`src/rtl/note_display_pkg.sv`:
```
// Shared constants and FSM encoding for the note display path
// (note-name lookup, text renderer, frame-buffer writer).
package note_display_pkg;

  localparam int unsigned NUM_CHARS   = 5;
  localparam int unsigned CHAR_ADDR_W = 9;
  localparam int unsigned GLYPH_W     = 8;
  localparam int unsigned GLYPH_H     = 8;
  localparam int unsigned NOTE_ADDR_W = NUM_CHARS * CHAR_ADDR_W;

  localparam int unsigned CHAR_IDX_W  = 3;
  localparam int unsigned ROW_W       = 3;
  localparam int unsigned BIT_W       = 3;
  localparam int unsigned PIX_X_W     = CHAR_IDX_W + BIT_W;

  localparam logic [CHAR_ADDR_W-1:0] CHAR_BLANK_ADDR = 9'd256;

  typedef enum logic [2:0] {
    ST_IDLE  = 3'd0,
    ST_FETCH = 3'd1,
    ST_WAIT  = 3'd2,
    ST_SHIFT = 3'd3,
    ST_DONE  = 3'd4
  } render_state_e;

  // Base address of character idx; char0 sits in the most significant field.
  function automatic logic [CHAR_ADDR_W-1:0] char_field(
    input logic [NOTE_ADDR_W-1:0] word,
    input logic [CHAR_IDX_W-1:0]  idx
  );
    logic [CHAR_ADDR_W-1:0] f;
    f = '0;
    for (int unsigned i = 0; i < NUM_CHARS; i++) begin
      if (idx == CHAR_IDX_W'(i)) f = word[(NUM_CHARS-1-i)*CHAR_ADDR_W +: CHAR_ADDR_W];
    end
    return f;
  endfunction

endpackage

```
`src/rtl/note_text_renderer_glyph_shifter.sv`:
```
// Glyph row shift register: loads one font-ROM row, shifts MSB-first on
// each accepted pixel and tracks the bit position within the row.
module glyph_shifter
  import note_display_pkg::*;
(
  input  logic               clk,
  input  logic               reset_n,
  input  logic               load_i,
  input  logic [GLYPH_W-1:0] data_i,
  input  logic               shift_i,
  output logic               msb_o,
  output logic [BIT_W-1:0]   bit_o,
  output logic               last_bit_o
);

  logic [GLYPH_W-1:0] data_q;
  logic [BIT_W-1:0]   bit_q;

  always_ff @(posedge clk or negedge reset_n) begin
    if (!reset_n) begin
      data_q <= '0;
      bit_q  <= '0;
    end else if (load_i) begin
      data_q <= data_i;
      bit_q  <= '0;
    end else if (shift_i) begin
      data_q <= {data_q[GLYPH_W-2:0], 1'b0};
      bit_q  <= bit_q + 1'b1;
    end
  end

  assign msb_o      = data_q[GLYPH_W-1];
  assign bit_o      = bit_q;
  assign last_bit_o = (bit_q == BIT_W'(GLYPH_W-1));

endmodule

```
`src/rtl/note_text_renderer.sv`:
```
// Renders a 5-character note label into a 40x8 pixel stream by walking
// glyph rows through a 1-cycle-latency font ROM.
module note_text_renderer
  import note_display_pkg::*;
(
  input  logic                   clk,
  input  logic                   reset_n,
  input  logic [NOTE_ADDR_W-1:0] note_addr,
  input  logic                   start,
  output logic                   busy,
  output logic                   done,
  output logic [CHAR_ADDR_W-1:0] rom_addr,
  input  logic [GLYPH_W-1:0]     rom_data,
  output logic                   pix_valid,
  input  logic                   pix_ready,
  output logic                   pix_on,
  output logic [PIX_X_W-1:0]     pix_x,
  output logic [ROW_W-1:0]       pix_y
);

  render_state_e          state_q;
  logic [NOTE_ADDR_W-1:0] addr_q;
  logic [CHAR_IDX_W-1:0]  char_q;
  logic [ROW_W-1:0]       row_q;
  logic [CHAR_ADDR_W-1:0] rom_addr_q;
  logic                   busy_q;
  logic                   done_q;
  logic                   pix_valid_q;

  logic [CHAR_IDX_W-1:0]  char_d;
  logic [ROW_W-1:0]       row_d;
  logic [CHAR_ADDR_W-1:0] rom_addr_d;
  logic                   last_char;
  logic                   last_row;
  logic                   handshake;
  logic                   shift_msb;
  logic [BIT_W-1:0]       bit_idx;
  logic                   last_bit;

  assign handshake = pix_valid_q & pix_ready;

  always_comb begin
    last_char  = (char_q == CHAR_IDX_W'(NUM_CHARS-1));
    last_row   = (row_q == ROW_W'(GLYPH_H-1));
    char_d     = last_char ? '0 : char_q + 1'b1;
    row_d      = last_char ? row_q + 1'b1 : row_q;
    rom_addr_d = char_field(addr_q, char_d) + CHAR_ADDR_W'(row_d);
  end

  // rom_addr is registered on entry to FETCH so the ROM sees it for the whole
  // FETCH cycle and rom_data is ready to capture at the end of WAIT.
  always_ff @(posedge clk or negedge reset_n) begin
    if (!reset_n) begin
      state_q     <= ST_IDLE;
      addr_q      <= '0;
      char_q      <= '0;
      row_q       <= '0;
      rom_addr_q  <= '0;
      busy_q      <= 1'b0;
      done_q      <= 1'b0;
      pix_valid_q <= 1'b0;
    end else begin
      case (state_q)
        ST_IDLE: begin
          if (start) begin
            addr_q     <= note_addr;
            char_q     <= '0;
            row_q      <= '0;
            rom_addr_q <= note_addr[NOTE_ADDR_W-1 -: CHAR_ADDR_W];
            busy_q     <= 1'b1;
            state_q    <= ST_FETCH;
          end
        end
        ST_FETCH: state_q <= ST_WAIT;
        ST_WAIT: begin
          pix_valid_q <= 1'b1;
          state_q     <= ST_SHIFT;
        end
        ST_SHIFT: begin
          if (handshake && last_bit) begin
            pix_valid_q <= 1'b0;
            if (last_char && last_row) begin
              char_q  <= '0;
              row_q   <= '0;
              done_q  <= 1'b1;
              state_q <= ST_DONE;
            end else begin
              char_q     <= char_d;
              row_q      <= row_d;
              rom_addr_q <= rom_addr_d;
              state_q    <= ST_FETCH;
            end
          end
        end
        ST_DONE: begin
          done_q  <= 1'b0;
          busy_q  <= 1'b0;
          state_q <= ST_IDLE;
        end
        default: state_q <= ST_IDLE;
      endcase
    end
  end

  glyph_shifter u_shifter (
    .clk        (clk),
    .reset_n    (reset_n),
    .load_i     (state_q == ST_WAIT),
    .data_i     (rom_data),
    .shift_i    (handshake),
    .msb_o      (shift_msb),
    .bit_o      (bit_idx),
    .last_bit_o (last_bit)
  );

  assign busy      = busy_q;
  assign done      = done_q;
  assign rom_addr  = rom_addr_q;
  assign pix_valid = pix_valid_q;
  assign pix_on    = pix_valid_q & shift_msb;
  assign pix_x     = {char_q, bit_idx};
  assign pix_y     = row_q;

endmodule

```
`config.mk`:
```
export PLATFORM = ihp-sg13g2
export DESIGN_NAME = note_text_renderer
export DESIGN_NICKNAME = d
export VERILOG_FILES = /design/src/rtl/note_display_pkg.sv /design/src/rtl/note_text_renderer_glyph_shifter.sv /design/src/rtl/note_text_renderer.sv
export SDC_FILE = /design/constraint.sdc
export NUM_CORES = 1
export LEC_CHECK = 0
export BUFFER_PORTS_ARGS = -buffer_cell sg13g2_buf_2
export CAP_MARGIN = 5
export CORE_MARGIN = 22
export CORE_UTILIZATION = 35
export DETAILED_ROUTE_END_ITERATION = 12
export REMOVE_ABC_BUFFERS = 1
export SLEW_MARGIN = 5
export SYNTH_ARGS = -nofsm -noshare
export SYNTH_HDL_FRONTEND = slang
export SYNTH_SLANG_ARGS = --single-unit
```
`constraint.sdc`:
```
create_clock -name clk -period 5.2 [get_ports clk]
set_clock_uncertainty 0.15 [all_clocks]
set_input_delay 0.26 -clock clk [delete_from_list [all_inputs] [get_ports clk]]
set_output_delay 0.26 -clock clk [all_outputs]
set_load 0.1 [all_outputs]
```
==> Word level (Yosys, flattened, before mapping) <==
Index checks and enable logic that the tools add are counted.
{ "classes": {"shifts": 0, "addsub": 4, "bitwise_logic": 2, "reduce_logical": 16, "div": 0, "n_mux": 33, "eq_ne": 15, "order_cmp": 0, "n_mul": 0} }
{ "op_table": {"columns": ["cell", "n"], "rows": [
  ["$mux W9", 8],
  ["$mux W3", 12],
  ["$pmux W9 S2", 1],
  ["$mux W8", 2],
  ["$eq A3 B3 Y1 const B", 5],
  ["$eq A3 B2 Y1 const B", 4],
  ["$pmux W3 S2", 2],
  ["$pmux W3 S4", 1],
  ["$reduce_bool A2 Y1", 5],
  ["$add A3 B1 Y3 const B", 3],
  ["$add A9 B3 Y9", 1],
  ["$ne A2 B2 Y1 const B", 4],
  ["$reduce_and A2 Y1", 4],
  ["$eq A3 B1 Y1 const B", 2],
  ["$logic_not A3 Y1", 2],
  ["$pmux W1 S2", 3],
  ["$reduce_and A3 Y1", 2],
  ["$mux W1", 4],
  ["$reduce_and A4 Y1", 1],
  ["$and A1 B1 Y1", 2],
  ["$logic_and A1 B1 Y1", 2]
]} }
{ "totals": {"input_bits": 57, "romBits": 0, "word_cells": 80, "output_inout_bits": 22, "reg_bits": 77, "ramBits": 0, "mem_count": 0, "latch_bits": 0} }

==> Logic depth before layout (Yosys ltp) <==
Gate-level depths: netlist (run 1).
{ "depth": {"depth_word": 12, "depth_mapped": 10, "depth_no_buf": 8} }

==> By module <==
From an unflattened synthesis (run 1), not the netlist that was laid out.
{ "unflattened": {"hier_cells": 395, "hier_area_um2": 7462.1} }
{ "by_module_without_submodules": {"columns": ["module", "area_each_um2", "seq_area_each_um2", "instances", "cells_each"], "rows": [
  ["note_text_renderer", 6487.8, 3233.3, 1, 340],
  ["glyph_shifter", 974.3, 538.9, 1, 55]
]} }

==> Least setup slack after synthesis (run 1) <==
OpenSTA, ideal clock, no wires.
{ "synth_path": {"kind": "register to register", "start": "reg char_q[1]", "end": "reg rom_addr_q[8], in the netlist rom_addr[8]", "path_buffers": 2, "setup_time_ps": 124, "slack_ps": 3187, "t_arrival_ps": 1738, "required_time_ps": 4926, "stages_incl_launch_ff": 10, "period_less_slack_ps": 2013, "path_cell_list": "dfrbpq_1 buf_4 and3_1 buf_4 a221oi_1 a221oi_1 a221oi_1 nor4_1 xnor2_1 o21ai_1"} }
{ "synth_between": {"elab_chain_cells": 12, "word_cells_on_any_way": 21, "cone_classes": "add/sub (2); eq/ne (6); mux (10); reduce/logical (3)"} }
{ "synth_lines": {"columns": ["item", "line", "source"], "rows": [
  ["from (decl)", "note_text_renderer.sv:23", "logic [CHAR_IDX_W-1:0] char_q;"],
  ["from (signal assigned)", "note_text_renderer.sv:88", "char_q <= char_d;"],
  ["$add A3 B1 Y3 or $eq A3 B3 Y1 (tied branches)", "note_text_renderer.sv:45, note_text_renderer.sv:43", null],
  ["$mux W3", "note_text_renderer.sv:45", "char_d = last_char ? '0 : char_q + 1'b1;"],
  ["$logic_not A3 Y1", "note_display_pkg.sv:34", "if (idx == CHAR_IDX_W'(i)) f = word[(NUM_CHARS-1-i)*CHAR_ADDR_W +: CHAR_ADDR_W];"],
  ["$mux W9 (5 in series)", "note_display_pkg.sv:34", null],
  ["$add A9 B3 Y9", "note_text_renderer.sv:47", "rom_addr_d = char_field(addr_q, char_d) + CHAR_ADDR_W'(row_d);"],
  ["$mux W9", "note_text_renderer.sv:82", "if (last_char && last_row) begin"],
  ["$mux W9", "note_text_renderer.sv:80", "if (handshake && last_bit) begin"],
  ["$pmux W9 S2", "note_text_renderer.sv:63", "case (state_q)"],
  ["to (signal assigned)", "note_text_renderer.sv:69", "rom_addr_q <= note_addr[NOTE_ADDR_W-1 -: CHAR_ADDR_W];"],
  ["to (signal assigned)", "note_text_renderer.sv:90", "rom_addr_q <= rom_addr_d;"],
  ["to (decl)", "note_text_renderer.sv:25", "logic [CHAR_ADDR_W-1:0] rom_addr_q;"]
]} }
Several ways; a longest one is shown, not always the timed one. The select of a mux whose other input is x is not followed.
A chain may end at the register's enable or synchronous reset.

==> Final worst setup path (run 1) <==
{ "layout_path": {"start": "reg char_q[0]", "end": "reg rom_addr_q[6], in the netlist rom_addr[6]"} }
Same word-level chain as after synthesis.

==> results_dict.tcl, run 1 <==
set metrics [dict create \
    wl_per_cell_um 28.3 \
    synth_comb_area_leader "multiplexers" \
    postCtsSetupRepairBufs 0 \
    synth.avg_cell_area_um2 19.4 \
    num-nets-final 559 \
    period_needed_ns 2.20 \
    final_common_cell "buf_2" \
    drv_fanout 1 \
    required_ns 5.20 \
    drv_slew 0 \
    tap_cells 0 \
    clk_pin_slew_worst_paths_ns 0.03 \
    cts_tree "built" \
    root_buffer "buf_8" \
    antenna_cells 0 \
    design_power_total_mw 2.13 \
    power-per-cell-area_nw_per_um2 237 \
    postRouteWirelength_um 14200 \
    startpoint_type "register" \
    grt_overflow 0 \
    syn_to_final_growth_pct 28.9 \
    timing.final.crit_share_pct 42.2 \
    die_h_um 185 \
    synth.area.top_cells "dfrbpq_1 54%, mux2_1 15%, o21ai_1 4.5%" \
    drv_cap 0 \
    h-tree-depth 4 \
    io_buffers 78 \
    clk_latency_ns 0.29 \
    cpPeakStageDelay_ns 0.32 \
    grt_pass1_wl_um 22300 \
    clock.fmax_ghz 0.455 \
    slew_headroom_pct 84.8 \
    critPathLaunch "char_q[0]$_DFFE_PN0P_" \
    rows 37 \
    vdd_drop_max_uv 3110 \
    yosys_register_bits 77 \
    drive_gt1_share_pct 19.5 \
    crit_fanout 8 \
    setup_tns_ns 0 \
    netlist.area_leader.share_pct 54.0 \
    worst_ep_arrival_time_ns 2.19 \
    antenna_found_initial 0 \
    synth.yosys.seq_area_share_pct 54.0 \
    drt_first_iter_violations 102 \
    ios 79 \
    synthMuxAreaShare_pct 15.1 \
    cp_top_family "compound AO/OA/AOI/OAI gates" \
    synth_cell_types 28 \
    die-width_um 185 \
    mostFrequentLayoutCells "78 x buf_2, 77 x dfrbpq_1, 58 x mux2_1" \
    netlist_instances 360 \
    critPathSlowestCell "a221oi_1" \
    leakage_nw 741 \
    grt_util_all_layers_pct 5.88 \
    r2r-start "char_q[0]$_DFFE_PN0P_" \
    final_antenna_net_count 0 \
    dp_cells 452 \
    min_from "note_addr[24]" \
    outcome "finished, violations left" \
    setup-violations-final 0 \
    synth-simple-area-share_pct 11.3 \
    crit_chain "buf_1 -> buf_1 -> nor2_2 -> and2_1 -> a221oi_1 -> nor2_2 -> a221oi_1 -> nor3_1 -> xnor2_1 -> o21ai_1" \
    yosys_warnings 1 \
    vias_per_cell 5.97 \
    cts_buffers 17 \
    rsz0062_at_grt "false" \
    grt_max_degree 17 \
    firstDrtPassIters 4 \
    floorplan.initialDensity_pct 35.4 \
    place_hpwl_um 11300 \
    tightest_slew_ns 0.380 \
    violations "max-fanout violations" \
    place_congestion 0.508 \
    core_um2 19700 \
    vias 3004 \
    layout.cells.non_filler 503 \
    synth-xor-area-share_pct 3.33 \
    end_kind "register" \
    grt_pass1_vias 3376 \
    fp.dieArea_um2 34300 \
    criticalPathCategory "register to register" \
    synth_compound_area_share_pct 12.3 \
    yosysTopAreaCell "dfrbpq_1" \
    syn-cell-area_um2 6980 \
    final-hold-violation-count 0 \
    cp_num_buf_inv 2 \
    cts_buffer_depth 2 \
    min_path_type "primary input to register" \
    numClockSinks 77 \
    drc 0 \
]
[worst register-to-register path, stage delays in order, from the launching register on]
cell and delay [ns]:
dfrbpq_1 0.26, buf_1 0.19, buf_1 0.23, nor2_2 0.13, and2_1 0.09, a221oi_1 0.20
nor2_2 0.13, a221oi_1 0.32, nor3_1 0.15, xnor2_1 0.12, o21ai_1 0.10
[final timing paths]
| kind | endpoint | slack [ns] | cells after the start |
|---|---|---|---|
| hold reg to reg | busy$_DFFE_PN0P_ | 0.14 | 2 |
| min in group asynchronous | done$_DFFE_PN0P_ | 0.06 | 1 |
| hold / removal | addr_q[24]$_DFFE_PN0P_ | 0.01 | 2 |
| setup reg to reg | rom_addr[6]$_DFFE_PN0P_ | 3.00 | 10 |
| setup / recovery | rom_addr[6]$_DFFE_PN0P_ | 3.00 | 10 |
| max in group asynchronous | addr_q[4]$_DFFE_PN0P_ | 3.88 | 5 |
[layer usage]
layer   wire (µm)  vias to the layer above  track usage, %
Metal1          -                     1620               -
Metal5          0                        -               0
Metal2       7380                     1347            14.2
Metal4        217                        0               0
Metal3       6610                       37            9.80
[state kept, by name, summed over array words and instances (netlist names)]
name,count
addr_q,45
busy,1
char_q,3
done,1
pix_valid,1
pix_y,3
rom_addr,9
state_q,3
u_shifter.bit_o,3
u_shifter.data_q,8
[Yosys cell counts]
master,instances
xnor2_1,11
nand2_1,21
buf_2,1
nor4_1,1
mux2_1,58
xor2_1,5
nand3b_1,1
dfrbpq_1,77
and2_1,11
inv_1,11
a221oi_1,4
nor2b_1,2
buf_1,15
a21oi_1,26
and3_1,6
o21ai_1,35
nor2_1,18
buf_8,3
nor2b_2,1
or2_1,8
a21o_1,5
a22oi_1,17
nand3_1,9
buf_4,2
nor3_1,3
nor2_2,2
nand2b_1,4
nand4_1,3
[cell type report]
cell class | count | area [µm²]
clock buffers | 17 | 749
multi-input cells | 251 | 2930
repair buffers | 144 | 1470
flip-flops and latches | 77 | 3770
inverters | 11 | 59.9
clock inverters | 3 | 16.3
fillers | 1129 | 10700
[metrics by stage]
step	utilization (%)	setup WS, ns	hold slack (ns)	instance area (µm²)
after floorplan	-	2.44	0.109	6760
after global placement	39.1	3.14	0.126	7720
after detailed placement	39.1	3.04	0.129	7720
after CTS	45.2	3.03	0.00319	8930
after global routing	45.6	2.87	0.00235	9000
final	45.6	3.00	0.0150	9000
[kinds of logic (layout without fill, tap and decap cells)]
family,count (synthesis),in the layout
buffers and inverters,32,175
flip-flops,77,77
multiplexers,58,58
AO/OA/AOI/OAI,87,87
XOR/XNOR,16,16
AND/OR/NAND/NOR,90,90
[what timing repair did]
item,CTS,global route
gates resized for setup,0,0
hold buffers,27,4
hold endpoints to repair,27,4
[power by group]
| group | internal [mW] | switching [mW] | total, mW |
|---|---|---|---|
| registers | 0.930 | 0.0502 | 0.980 |
| clock network | 0.461 | 0.193 | 0.655 |
| logic | 0.171 | 0.324 | 0.495 |
(Power assumes the default switching activity.)
==> run 2: changes to the inputs <==
ABC_AREA = 1   (was default)
clock period = 2.1 ns   (was 5.2 ns; I/O delays follow)
==> run 2 against run 1 <==
Effect of this change: the flow still finishes with violations (max-fanout violations); die area shrank 1.2%; setup slack lost 2.8 ns; power grew to 3.3 times the previous value; global-route usage is essentially flat; core utilization grew 3.8 points; synthesized area shrank 1.6%; register-to-register slack lost 2.8 ns; synthesized cell count grew 9.2%; first-iteration DRC count shrank 8.8%; clock power grew 150%; critical path depth grew 11.
==> results_dict.tcl, run 2 <==
set metrics [dict create \
    critPathLaunch "pix_ready" \
    drc 0 \
    final_antenna_net_count 0 \
    regMostFlops "addr_q" \
    drv_cap 0 \
    synth.avg_cell_area_um2 17.5 \
    cp_num_cells 21 \
    netlist_instances 393 \
    synthMostInstantiatedCell "dfrbpq_1" \
    ys_dominant_reg_cell "dfrbpq_1" \
    critPathSlowestCell "dlygate4sd3_1" \
    clk_pin_slew_worst_paths_ns 0.03 \
    syn_to_final_growth_pct 36.8 \
    vias_per_cell 5.53 \
    netlist.area_leader.share_pct 54.9 \
    timing.final.crit_share_pct 91.4 \
    die-width_um 184 \
    grt_util_all_layers_pct 5.86 \
    end_kind "register" \
    timing.rr.end "rom_addr[7]$_DFFE_PN0P_" \
    leakage_nw 679 \
    clock.fmax_ghz 0.521 \
    place_hpwl_um 10800 \
    required_ns 2.12 \
    final-hold-violation-count 0 \
    synth.area.top_cells "dfrbpq_1 55%, mux2_1 9.0%, nand2_1 6.3%" \
    slew_headroom_pct 86.9 \
    tap_cells 0 \
    wl_per_cell_um 24.8 \
    period_needed_ns 1.92 \
    vias 3166 \
    firstDrtPassIters 4 \
    postRouteWirelength_um 14200 \
    antenna_found_initial 0 \
    design_power_total_mw 7.11 \
    drive_gt1_share_pct 21.9 \
    cp-endpoint "rom_addr[7]$_DFFE_PN0P_" \
    core_um2 19000 \
    numClockSinks 77 \
    cp_top_family "buffers and inverters" \
    cts_tree "built" \
    drv_fanout 1 \
    floorplan.initialDensity_pct 36.1 \
    post-route-util_pct 49.4 \
    vdd_drop_max_uv 44500 \
    grt_busiest_layer "Metal2" \
    drt_first_iter_violations 93 \
    r2r-start "pix_valid$_DFFE_PN0P_" \
    rsz0062_at_grt "false" \
    gr-usage-metal2_pct 14.4 \
    syn-cell-area_um2 6870 \
    io_buffers 78 \
    startpoint_type "primary input" \
    h-tree-depth 4 \
    largest_register_ffs 45 \
    setup-violations-final 0 \
    fp.dieArea_um2 33900 \
    worst_ep_arrival_time_ns 1.94 \
    synth_common_cells "77 x dfrbpq_1, 60 x nand2_1, 43 x inv_1" \
    tightest_slew_ns 0.329 \
    outcome "finished, violations left" \
    cp_num_buf_inv 9 \
    ios 79 \
    violations "max-fanout violations" \
    hold_ws_ns 0.137 \
    power-per-cell-area_nw_per_um2 757 \
    crit_fanout 8 \
    synth.yosys.seq_area_share_pct 54.9 \
    num-nets-final 628 \
    cts_buffers 17 \
    criticalPathCategory "primary input to register" \
    synth_cell_types 32 \
    metal4_usage_pct 0 \
    place_congestion 0.521 \
    drv_slew 0 \
    rrSetupSlack_ns 0.19 \
    place_ws_ns 0.144 \
    grt_pass1_wl_um 22400 \
    yosys_warnings 1 \
    yosysTopAreaCell "dfrbpq_1" \
    antenna_cells 0 \
    cpPeakStageDelay_ns 0.34 \
    grt_max_degree 17 \
    use_metal3_pct 9.58 \
    layout_setup_ws_ns 0.180 \
    final_common_cell "buf_2" \
    mostFrequentLayoutCells "79 x buf_2, 75 x dfrbpq_1, 60 x nand2_1" \
    yosys_register_bits 77 \
    die_h_um 184 \
    crit_chain "dlygate4sd3_1 -> buf_2 -> nand2_2 -> inv_2 -> nand2_1 -> inv_1 -> nand2_1 -> inv_1 -> nand2_1 -> inv_2 -> nor2_1 -> nor2_1 -> inv_1 -> nor2_1 -> nor2_2 -> nor2_1 -> inv_2 -> buf_1 -> a21oi_1 -> o21ai_1 -> nand2_1" \
    rows 36 \
    grt_pass1_vias 3452 \
    grt_overflow 0 \
    cts_buffer_depth 2 \
    r2r_cells 19 \
    clk_latency_ns 0.29 \
    root_buffer "buf_8" \
    min_path_type "register to register" \
]
run 2: layout make-up:
| cell class | count | area, µm² |
|---|---|---|
| fillers | 1069 | 9620 |
| inverters | 50 | 285 |
| repair buffers | 170 | 1900 |
| clock buffers | 17 | 749 |
| multi-input cells | 255 | 2660 |
| clock inverters | 3 | 16.3 |
| flip-flops and latches | 77 | 3780 |
run 2: what timing repair did:
| action | CTS | global route |
|---|---|---|
| hold endpoints to repair | 66 | 0 |
| hold buffers | 56 | 0 |
| setup buffers | 0 | 1 |
| setup endpoints to repair | 0 | 3 |
| resized for setup | 0 | 3 |
run 2: worst min path at each step:
stage                                                from                              end  slack [ns]  depth (start not counted)
after global placement                      note_addr[14]           addr_q[14]$_DFFE_PN0P_        0.12                          3
after floorplan                                   reset_n            addr_q[0]$_DFFE_PN0P_        0.05                          0
after global routing                     done$_DFFE_PN0P_                 done$_DFFE_PN0P_        0.16                          2
after detailed placement                    note_addr[14]           addr_q[14]$_DFFE_PN0P_        0.12                          3
final                                    done$_DFFE_PN0P_                 done$_DFFE_PN0P_        0.14                          2
after CTS                 u_shifter.data_q[0]$_DFFE_PN0P_  u_shifter.data_q[0]$_DFFE_PN0P_        0.14                          2
run 2: cell families (layout without fill, tap and decap cells):
kind of cell	after synthesis	count (layout)	synth area share [%]
simple gates	147	147	18.6
xor+xnor	9	9	1.90
mux	34	34	8.99
compound gates	65	65	9.22
buf+inv	61	240	6.34
flops	77	77	54.9
run 2: worst min-delay path, stage by stage (launching register included):
cell	delay, ns
dfrbpq_1	0.18
a21oi_1	0.05
nor2_1	0.03
run 2: per-stage QoR:
| stage | cell area, µm² | TNS (ns) | instances |
|---|---|---|---|
| floorplan | 6720 | -25.61 | 382 |
| global placement | 7680 | 0 | 495 |
| detailed placement | 7680 | 0 | 495 |
| CTS | 9360 | 0 | 571 |
| global route | 9390 | 0 | 572 |
| finish | 9390 | 0 | 572 |
run 2: layer usage:
metal / wire length (µm) / vias up / part of all wire [%]
Metal4: 165 / 0 / 1.2
Metal1: - / 1719 / -
Metal3: 6410 / 23 / 45
Metal5: 0 / - / 0
Metal2: 7600 / 1424 / 54
run 2: power by group:
| part | internal (mW) | switching [mW] | total (mW) |
|---|---|---|---|
| sequential | 2.94 | 0.255 | 3.19 |
| clock | 1.14 | 0.476 | 1.62 |
| combinational | 0.818 | 1.48 | 2.30 |
| total | 4.90 | 2.21 | 7.11 |
